### src/rtl/idct_1d_engine.sv
// 8-point 1-D inverse DCT engine.
// Loads X[0..7] over a valid/ready handshake, then produces x[0..7] one sample at a
// time with a single multiply-accumulate unit, holding each sample until accepted.
module idct_1d_engine (
   input  logic        clk,
   input  logic        rst_n,
   input  logic        start,
   input  logic [15:0] coeff_in,
   input  logic        coeff_valid,
   output logic        coeff_ready,
   output logic [15:0] sample_out,
   output logic [2:0]  sample_idx,
   output logic        out_valid,
   input  logic        out_ready,
   output logic        busy,
   output logic        done
);

   typedef enum logic [2:0] {StIdle, StLoad, StMac, StOut, StDone} state_e;

   state_e              state_q, state_d;
   logic [2:0]          k_q, k_d;
   logic [2:0]          n_q, n_d;
   // 0..7 accumulate X[k]*C[n][k]; 8 rounds and registers the sample.
   logic [3:0]          cnt_q, cnt_d;
   logic signed [34:0]  acc_q, acc_d;
   logic [7:0][15:0]    x_q, x_d;
   logic [15:0]         sample_q, sample_d;
   logic [2:0]          idx_q, idx_d;
   logic                ov_q, ov_d;

   logic signed [15:0]  coef_w;
   logic signed [31:0]  prod_w;
   logic signed [34:0]  rnd_w;
   logic signed [20:0]  shf_w;
   logic [15:0]         sat_w;

   // C[n][k] = round(8192 * c(k) * cos((2n+1)k*pi/16)), folded onto one quarter wave.
   function automatic logic signed [15:0] coef(input logic [2:0] n, input logic [2:0] k);
      logic [6:0]  p;
      logic [4:0]  m;
      logic [4:0]  idx;
      logic        neg;
      logic [15:0] mag;
      p = 7'({n, 1'b1}) * 7'(k);
      m = p[4:0];
      if (m <= 5'd8) begin
         idx = m;
         neg = 1'b0;
      end else if (m <= 5'd16) begin
         idx = 5'd16 - m;
         neg = 1'b1;
      end else if (m <= 5'd24) begin
         idx = m - 5'd16;
         neg = 1'b1;
      end else begin
         idx = 5'd0 - m;
         neg = 1'b0;
      end
      case (idx)
         5'd1:    mag = 16'd8035;
         5'd2:    mag = 16'd7568;
         5'd3:    mag = 16'd6811;
         5'd4:    mag = 16'd5793;
         5'd5:    mag = 16'd4551;
         5'd6:    mag = 16'd3135;
         5'd7:    mag = 16'd1598;
         5'd8:    mag = 16'd0;
         default: mag = 16'd8192;
      endcase
      if (k == 3'd0) begin
         coef = 16'sd5793;
      end else if (neg) begin
         coef = -$signed(mag);
      end else begin
         coef = $signed(mag);
      end
   endfunction

   // MAC datapath: product, round-half-up, arithmetic shift and 16-bit saturation.
   always_comb begin
      coef_w = coef(n_q, cnt_q[2:0]);
      prod_w = $signed(x_q[cnt_q[2:0]]) * coef_w;
      rnd_w  = acc_q + 35'sd8192;
      shf_w  = rnd_w[34:14];
      if (shf_w > 21'sd32767) begin
         sat_w = 16'h7fff;
      end else if (shf_w < -21'sd32768) begin
         sat_w = 16'h8000;
      end else begin
         sat_w = shf_w[15:0];
      end
   end

   // Next-state logic for the FSM, counters, coefficient registers and output register.
   always_comb begin
      state_d  = state_q;
      k_d      = k_q;
      n_d      = n_q;
      cnt_d    = cnt_q;
      acc_d    = acc_q;
      x_d      = x_q;
      sample_d = sample_q;
      idx_d    = idx_q;
      ov_d     = ov_q;
      unique case (state_q)
         StIdle: begin
            if (start) begin
               state_d = StLoad;
               k_d     = 3'd0;
               n_d     = 3'd0;
            end
         end
         StLoad: begin
            if (coeff_valid) begin
               x_d[k_q] = coeff_in;
               k_d      = k_q + 3'd1;
               if (k_q == 3'd7) begin
                  state_d = StMac;
                  cnt_d   = 4'd0;
                  acc_d   = '0;
               end
            end
         end
         StMac: begin
            if (cnt_q[3]) begin
               sample_d = sat_w;
               idx_d    = n_q;
               ov_d     = 1'b1;
               state_d  = StOut;
            end else begin
               acc_d = acc_q + {{3{prod_w[31]}}, prod_w};
               cnt_d = cnt_q + 4'd1;
            end
         end
         StOut: begin
            if (out_ready) begin
               ov_d = 1'b0;
               if (n_q == 3'd7) begin
                  state_d = StDone;
               end else begin
                  n_d     = n_q + 3'd1;
                  state_d = StMac;
                  cnt_d   = 4'd0;
                  acc_d   = '0;
               end
            end
         end
         StDone: begin
            state_d = StIdle;
         end
         default: begin
            state_d = StIdle;
         end
      endcase
   end

   // State and datapath registers with asynchronous active-low reset.
   always_ff @(posedge clk or negedge rst_n) begin
      if (!rst_n) begin
         state_q  <= StIdle;
         k_q      <= 3'd0;
         n_q      <= 3'd0;
         cnt_q    <= 4'd0;
         acc_q    <= '0;
         x_q      <= '0;
         sample_q <= 16'd0;
         idx_q    <= 3'd0;
         ov_q     <= 1'b0;
      end else begin
         state_q  <= state_d;
         k_q      <= k_d;
         n_q      <= n_d;
         cnt_q    <= cnt_d;
         acc_q    <= acc_d;
         x_q      <= x_d;
         sample_q <= sample_d;
         idx_q    <= idx_d;
         ov_q     <= ov_d;
      end
   end

   // Status outputs decoded from the state register.
   always_comb begin
      coeff_ready = (state_q == StLoad);
      busy        = (state_q != StIdle);
      done        = (state_q == StDone);
      sample_out  = sample_q;
      sample_idx  = idx_q;
      out_valid   = ov_q;
   end

endmodule

### config.mk
export PLATFORM = asap7
export DESIGN_NAME = idct_1d_engine
export DESIGN_NICKNAME = d
export VERILOG_FILES = /design/src/rtl/idct_1d_engine.sv
export SDC_FILE = /design/constraint.sdc
export NUM_CORES = 1
export LEC_CHECK = 0
export BUFFER_PORTS_ARGS = -buffer_cell BUFx2_ASAP7_75t_R
export CORE_MARGIN = 1.5
export CORE_UTILIZATION = 45
export CORNER = TC
export CTS_BUF_LIST = BUFx4_ASAP7_75t_R BUFx8_ASAP7_75t_R BUFx16f_ASAP7_75t_R
export CTS_CLUSTER_SIZE = 8
export DETAILED_ROUTE_END_ITERATION = 7
export GPL_ROUTABILITY_DRIVEN = 0
export SLEW_MARGIN = 20
export SYNTH_ARGS = -nofsm -noshare
export SYNTH_HDL_FRONTEND = slang
export SYNTH_SLANG_ARGS = --single-unit
### constraint.sdc
# times in ps, capacitances in fF
create_clock -name clk -period 2300 [get_ports clk]
set_input_delay 115 -clock clk [delete_from_list [all_inputs] [get_ports clk]]
set_output_delay 115 -clock clk [all_outputs]
set_load 2 [all_outputs]
==> results of run 1 <==
-- area by class of cell --
cell class,count,share of cell area
tie cells,196,0.0245
repair buffers,62,0.0153
multi-input cells,1929,0.647
clock buffers,19,0.0161
flip-flops and latches,196,0.212
clock inverters,13,0.00803
inverters,450,0.0566
well taps,251,0.0209
-- per-layer routing --
metal,vias up,global-route usage,wire length (um)
M7,-,0,0
M6,0,0,0
M5,0,0.0121,80
M4,76,0.0165,455
M3,984,0.216,3880
M2,13100,0.204,2490
M1,8309,-,-
-- sequential cells by signal, summed over array words and instances, names as in the netlist --
register	count
sample_out	16
out_valid	1
sample_idx	3
k_q	3
state_q	3
acc_q	35
cnt_q	4
x_q	128
n_q	3
-- final timing paths --
| check | end | from | slack [ps] |
|---|---|---|---|
| max | acc_q[33]$_DFFE_PN0P_ | cnt_q[0]$_DFFE_PN0P_ | 329 |
| min | x_q[1]$_DFFE_PN0P_ | rst_n | 51 |
| max in group asynchronous | acc_q[22]$_DFFE_PN0P_ | rst_n | 1946 |
| min in group clk | x_q[1]$_DFFE_PN0P_ | coeff_in[1] | 53 |
| min reg2reg | acc_q[1]$_DFFE_PN0P_ | acc_q[1]$_DFFE_PN0P_ | 56 |
| max reg2reg | acc_q[33]$_DFFE_PN0P_ | cnt_q[0]$_DFFE_PN0P_ | 329 |
-- kinds of logic after synthesis --
logic type	Yosys count	share of synthesized area
AO/OA/AOI/OAI	537	0.175
XOR/XNOR	230	0.111
adder cells (fa/ha/maj)	288	0.159
buffers and inverters	607	0.0947
flip-flops	196	0.224
other	1	0.000132
AND/OR/NAND/NOR	874	0.236
-- Yosys cell counts, types with 8 or more instances --
library cell / n / area [um2]
AND2x2: 212 / 18.5
AND3x1: 103 / 9.01
AND4x1: 22 / 2.25
AO21x1: 228 / 19.9
AO221x1: 10 / 1.46
AO22x1: 11 / 1.44
AOI21x1: 37 / 4.32
BUFx2: 152 / 11.1
DFFASRHQNx1: 196 / 74.3
FAx1: 207 / 42.3
INVx1: 447 / 19.6
MAJx2: 81 / 10.6
NAND2x1: 164 / 14.3
NAND3x1: 10 / 1.60
NOR2x1: 189 / 16.5
OA211x2: 60 / 7.00
OA21x2: 76 / 7.76
OAI21x1: 58 / 6.77
OAI22x1: 10 / 1.46
OR2x2: 63 / 5.51
OR3x1: 77 / 6.74
OR4x1: 22 / 2.25
XNOR2x1: 8 / 1.40
XNOR2x2: 156 / 25.0
XOR2x2: 64 / 10.3
-- per-stage QoR --
step           area (um2)  setup WS, ps  instances  hold WS, ps   util
2_1_floorplan         341           410       2928         55.2      -
5_1_grt               350           270       3116         48.4  0.478
3_3_place_gp          341           265       3081         56.6  0.465
6_report              350           329       3116         51.1  0.478
3_5_place_dp          341           223       3081         56.9  0.465
4_1_cts               350           203       3113         48.3  0.477
==> flow_summary.yaml, run 1 <==
sta:
  fin_skew_ps: 16.7
  setup_tns_ps: 0
  slew_viol_final: 0
  final_min_period_over_clock_period: 0.857
  slew_headroom: 0.238
  finalSetupViolations: 0
  hold_viol_final: 0
  fmax_mhz: 507
  rsz0062_at_grt: "false"
  worst_slew_pin_slew_ps: 244
  layout_min_cycle_time_ps: 1971
die:
  dieArea_um2: 911
  io_pins: 44
  die_x_um: 30.2
  die_h_um: 30.2
  start_util: 0.453
  core-area_um2: 733
  num_rows: 100
cells_and_area:
  layout_common_cells: "INVx1, AO21x1, AND2x2, FAx1"
  area_growth_pct: 5.42
  nets: 3080
  drive_gt1_frac: 0.294
  multi_input_area_um2: 227
  antennaDiodeCount: 0
  fillers: 3821
  seq_area_um2: 74.3
  final_common_cell: "INVx1"
routing:
  wl_per_cell_um: 2.22
  firstDrtPassIters: 4
  ant_nets: 0
  viasPerCell: 7.21
  drc: 0
  wirelength_mm: 6.91
  drt_iter0_markers: 386
  via_count: 22500
hold_path:
  hold_path.class: "input port to asynchronous set/reset pin"
global_routing:
  grt_first_pass_wirelength_mm: 11.1
  track_usage: 0.0932
  grt_max_degree: 94
  overflow: 0
  first_global_vias: 21400
synth:
  synth-seq-area-share: 0.224
  ys_seq_elements: 196
  synthArstFlopShare: 1.00
  netlist_instances: 2733
  postSynthAreaPerCell_um2: 0.122
  netlist_area_um2: 332
  yosys_warnings: 1
  yosysUniqueCellTypes: 52
  synthFlopType: "DFFASRHQNx1"
clocking:
  cts_buffers: 17
  cts_setup_buffers: 0
  cts.path.max_buffers: 2
  clk_latency_ps: 93
  ctsHoldBuffers: 0
  cts_sinks: 196
  htree_levels: 4
  post_cts_resized: 0
  root_buffer: "BUFx8"
  clkTransAtPathRegs_ps: 19
  cts_tree: "built"
setup_path:
  slowest_delay_ps: 168
  rr_worst_depth: 48
  cp.depth: 48
  crit_fanout: 85
  worst-endpoint-required_ps: 2362
  cp_top_family: "adder cells"
  cp_num_buf_inv: 10
  crit_path_end_kind: "register"
  startpoint_type: "register"
  crit_type: "register to register"
  slowest_stage: "FAx1"
  critPathArrivalTime_ps: 2033
run:
  maxCapViolations: 0
placement:
  dp_hpwl_mm: 5.21
  io_buffer_count: 43
outcome:
  status: "finished clean"
Power of run 1 is not shown: default switching activity piles up to over one toggle a cycle in this logic, so the estimate is an artifact.
==> run 2: changes to the inputs <==
- clock period: 2300 -> 1620 ps (I/O delays scaled with it)
==> run 2 against run 1 <==
Non-clock buffer count increased by 93. Sequential share of layout area fell by 0.50 points. Cell count grew 3.0%. Clock-buffer cell count fell by 2. Fmax up 24%. First-iteration DRC count up 38%. Clock skew rose by 8.4 ps. Worst setup slack worse by 300 ps.
==> flow_summary.yaml, run 2 (same netlist as run 1, synthesis figures left out) <==
cells_and_area:
  antennaDiodeCount: 0
  final_common_cell: "INVx1"
  layout_common_cells: "INVx1, AO21x1, AND2x2, FAx1"
  nets: 3173
  final_util: 0.489
  area_growth_pct: 7.98
  largest-register: "x_q"
  drive_gt1_frac: 0.319
  fillers: 3840
  largest_reg_flops: 128
  stdcell_count: 3209
routing:
  firstDrtPassIters: 4
  wl_m2_mm: 2.51
  ant_nets: 0
  wl_per_cell_um: 2.17
  drc: 0
  wl_m4_um: 484
  wirelength_mm: 6.95
  drt_iter0_markers: 532
  m3_length_mm: 3.87
  via_count: 23000
  viasPerCell: 7.18
setup_path:
  worst-endpoint-required_ps: 1697
  critPathArrivalTime_ps: 1668
  crit_fanout: 16
  rr_worst_depth: 49
  startpoint_type: "register"
  crit_path_end_kind: "register"
  cp.depth: 49
  slowest_stage: "FAx1"
  cp_num_buf_inv: 9
  cp_common_cell: "FAx1"
  cp_top_family: "adder cells"
  crit_type: "register to register"
  slowest_delay_ps: 71
sta:
  slew_headroom: 0.273
  worst_slew_pin_slew_ps: 233
  hold_viol_final: 0
  fmax_mhz: 629
  layout_min_cycle_time_ps: 1590
  rsz0062_at_grt: "true"
  fin_skew_ps: 25.1
  finalSetupViolations: 0
  final_min_period_over_clock_period: 0.982
  setup_tns_ps: 0
  slew_viol_final: 0
placement:
  dp_cells: 3147
  io_buffer_count: 43
  dp_hpwl_mm: 5.31
global_routing:
  first_global_vias: 21700
  m4_usage: 0.0152
  busiest_layer: "M3"
  gr-usage-m2: 0.208
  overflow: 0
  track_usage: 0.0930
  grt_first_pass_wirelength_mm: 11.1
  grt_max_degree: 95
  use_m3: 0.212
die:
  die_h_um: 30.2
  start_util: 0.453
  dieArea_um2: 911
  die_x_um: 30.2
  num_rows: 100
  core-area_um2: 733
  io_pins: 44
clocking:
  htree_levels: 4
  clkTransAtPathRegs_ps: 21
  clk_latency_ps: 100
  root_buffer: "BUFx8"
  cts_sinks: 196
  cts_tree: "built"
  cts.path.max_buffers: 2
  ctsHoldBuffers: 0
  cts_buffers: 17
hold_path:
  min_path_cells: 2
  hold_path.class: "input port to register"
run:
  maxCapViolations: 0
outcome:
  status: "finished clean"
==> run 2: cell count changes in the layout (fill, tap and decap cells not counted), moves of 2 or more <==
cell	previous run	this run
INVx2	2	6
CKINVDCx10	0	2
CKINVDCx6p67	4	1
AND5x2	0	2
AND5x1	6	4
INVx1	447	444
BUFx3	14	103
BUFx6f	3	7
==> run 2: worst paths after layout <==
| path | from | to | slack (ps) |
|---|---|---|---|
| max | cnt_q[1]$_DFFE_PN0P_ | acc_q[33]$_DFFE_PN0P_ | 30 |
| min | coeff_in[6] | x_q[22]$_DFFE_PN0P_ | 13 |
| max reg2reg | cnt_q[1]$_DFFE_PN0P_ | acc_q[33]$_DFFE_PN0P_ | 30 |
| min reg2reg | sample_out[8]$_DFFE_PN0P_ | sample_out[8]$_DFFE_PN0P_ | 57 |
| max in group asynchronous | rst_n | acc_q[32]$_DFFE_PN0P_ | 1302 |
| min in group asynchronous | rst_n | x_q[1]$_DFFE_PN0P_ | 13 |
==> run 2: timing repair <==
action                                  CTS  global route
endpoints found under the setup margin    5             4
gates resized for setup                   0             4
setup buffers                            10            19
pin swaps                                10            41
cloned                                    0             1
==> run 2: layout make-up <==
cell class | instances | area (um2) | area share
Tie cell | 196 | 8.57 | 0.0239
Clock buffer | 17 | 5.31 | 0.0148
Tap cell | 251 | 7.32 | 0.0204
Inverter | 450 | 19.9 | 0.0554
Multi-Input combinational cell | 1929 | 227 | 0.633
Clock inverter | 15 | 3.02 | 0.00841
Timing Repair Buffer | 155 | 13.5 | 0.0376
Sequential cell | 196 | 74.3 | 0.207
==> run 2: worst register-to-register path, delay by kind of cell (launching register included) <==
family,cells,stage delay [ps]
AOI/OAI and AO/OA,11,284
xor gates and xnor gates,6,199
adders and majority gates,13,559
buffers and inverters,9,191
DFF,1,63
and+or+nand+nor,10,276
==> run 2: metrics by stage <==
step           instance area, um2  hold WS (ps)  setup WS, ps
2_1_floorplan                 344          55.2          -130
3_3_place_gp                  348          57.5          9.44
3_5_place_dp                  348          57.6         -1.74
4_1_cts                       357          1.28         0.557
5_1_grt                       359          11.9         -25.0
6_report                      359          12.7          29.6
==> run 2: metal layers <==
metal	share of wire	up-vias
M2	0.36	13400
M1	-	8492
M7	0	-
M3	0.56	1055
M5	0.012	0
M4	0.070	84
M6	0	0
Power of run 2 is left out for the same reason.
==> run 3: changes to the inputs <==
- CELL_PAD_IN_SITES_DETAIL_PLACEMENT: unset -> 0
- CELL_PAD_IN_SITES_GLOBAL_PLACEMENT: unset -> 2
- CORE_UTILIZATION: 45 -> 39
- PLACE_DENSITY_LB_ADDON: unset -> 0.1
==> run 3 against run 2 <==
Sequential share of layout area decreased by 0.27 points. Hold slack got worse by 3.2 ps. First-iteration DRC count decreased by 17%.
==> flow_summary.yaml, run 3 (same netlist as run 1, synthesis figures left out) <==
cells_and_area:
  area_growth_pct: 9.42
  antennaDiodeCount: 0
  layout_common_cells: "INVx1, AO21x1, AND2x2, FAx1"
  largest-register: "x_q"
  drive_gt1_frac: 0.328
  stdcell_count: 3258
  final_util: 0.432
  final_common_cell: "INVx1"
  design_area_um2: 364
  largest_reg_flops: 128
  nets: 3205
placement:
  post_dp_cell_area_um2: 350
  io_buffer_count: 43
  dp_cells: 3183
  dp_hpwl_mm: 5.84
routing:
  wl_m2_mm: 2.98
  m3_length_mm: 4.20
  viasPerCell: 7.10
  wirelength_mm: 7.64
  firstDrtPassIters: 5
  ant_nets: 0
  drc: 0
  drt_iter0_markers: 440
  via_count: 23100
  wl_m4_um: 332
  wl_per_cell_um: 2.34
sta:
  rsz0062_at_grt: "true"
  final_min_period_over_clock_period: 0.983
  worst_slew_pin_slew_ps: 222
  fmax_mhz: 628
  slew_headroom: 0.307
  slew_viol_final: 0
  hold_viol_final: 0
  worst_hold_slack_ps: 9.53
  fin_skew_ps: 16.5
  finalSetupViolations: 0
  layout_min_cycle_time_ps: 1593
die:
  core-area_um2: 842
  io_pins: 44
  num_rows: 107
  start_util: 0.395
  die_x_um: 32.2
  die_h_um: 32.2
  dieArea_mm2: 0.00104
clocking:
  cts_buffers: 17
  clkTransAtPathRegs_ps: 16
  root_buffer: "BUFx8"
  cts.path.max_buffers: 2
  cts_sinks: 196
  htree_levels: 4
  clk_latency_ps: 96
  cts_tree: "built"
setup_path:
  critPathArrivalTime_ps: 1668
  cp_common_cell: "FAx1"
  slowest_delay_ps: 72
  rr_worst_depth: 50
  worst-endpoint-required_ps: 1695
  startpoint_type: "register"
  crit_fanout: 8
  crit_type: "register to register"
  slowest_stage: "DFFASRHQNx1"
  crit_path_end_kind: "register"
run:
  maxCapViolations: 0
hold_path:
  hold_path.class: "input port to asynchronous set/reset pin"
global_routing:
  first_global_vias: 21700
  grt_max_degree: 91
  overflow: 0
  grt_first_pass_wirelength_mm: 11.8
  track_usage: 0.0890
outcome:
  status: "finished clean"
==> run 3: stage by stage <==
| stage | setup WS [ps] | setup TNS (ps) |
|---|---|---|
| floorplan | -130 | -938 |
| global placement | -8.86 | -9.40 |
| detailed placement | -24.5 | -43.7 |
| CTS | 2.49 | 0 |
| global route | -25.0 | -59.5 |
| finish | 26.8 | 0 |
==> run 3: path summary, 6_finish.rpt <==
kind,start,endpoint,slack [ps]
worst max-delay path,cnt_q[0]$_DFFE_PN0P_,acc_q[33]$_DFFE_PN0P_,27
worst min-delay path,rst_n,n_q[2]$_DFFE_PN0P_,10
worst max register to register,cnt_q[0]$_DFFE_PN0P_,acc_q[33]$_DFFE_PN0P_,27
worst min register to register,acc_q[1]$_DFFE_PN0P_,acc_q[1]$_DFFE_PN0P_,58
max in group asynchronous,rst_n,x_q[123]$_DFFE_PN0P_,1388
min in group clk,out_ready,n_q[2]$_DFFE_PN0P_,16
==> run 3: per-layer routing <==
| layer | global-route usage | vias to the layer above | share of wire |
|---|---|---|---|
| M7 | 0 | - | 0 |
| M6 | 0 | 0 | 0 |
| M5 | 0.0152 | 0 | 0.017 |
| M4 | 0.0157 | 104 | 0.043 |
| M3 | 0.200 | 767 | 0.55 |
| M2 | 0.197 | 13700 | 0.39 |
| M1 | - | 8556 | - |
==> run 3: cell type report <==
type	count	area (um2)
Clock buffer	20	5.76
Fill cell	4450	479
Tap cell	268	7.81
Clock inverter	12	2.61
Timing Repair Buffer	187	17.5
Inverter	450	19.9
Multi-Input combinational cell	1929	227
Sequential cell	196	74.3
Tie cell	196	8.57
==> run 3: worst max-delay path, delay by kind of cell, from the launching register on <==
| family | cells | cell delay, ps |
|---|---|---|
| compound gates | 7 | 178 |
| xor+xnor | 8 | 266 |
| fa+ha+maj | 15 | 575 |
| buf+inv | 10 | 196 |
| flops | 1 | 72 |
| simple gates | 10 | 279 |
==> run 3: timing repair <==
action | in CTS | in global routing
cloned | 0 | 1
setup buffers | 6 | 34
hold buffers | 0 | 1
pin swaps | 11 | 50
endpoints found under the setup margin | 9 | 10
hold endpoints to repair | 0 | 15
gates resized for setup | 9 | 14
Power of run 3 is left out for the same reason.
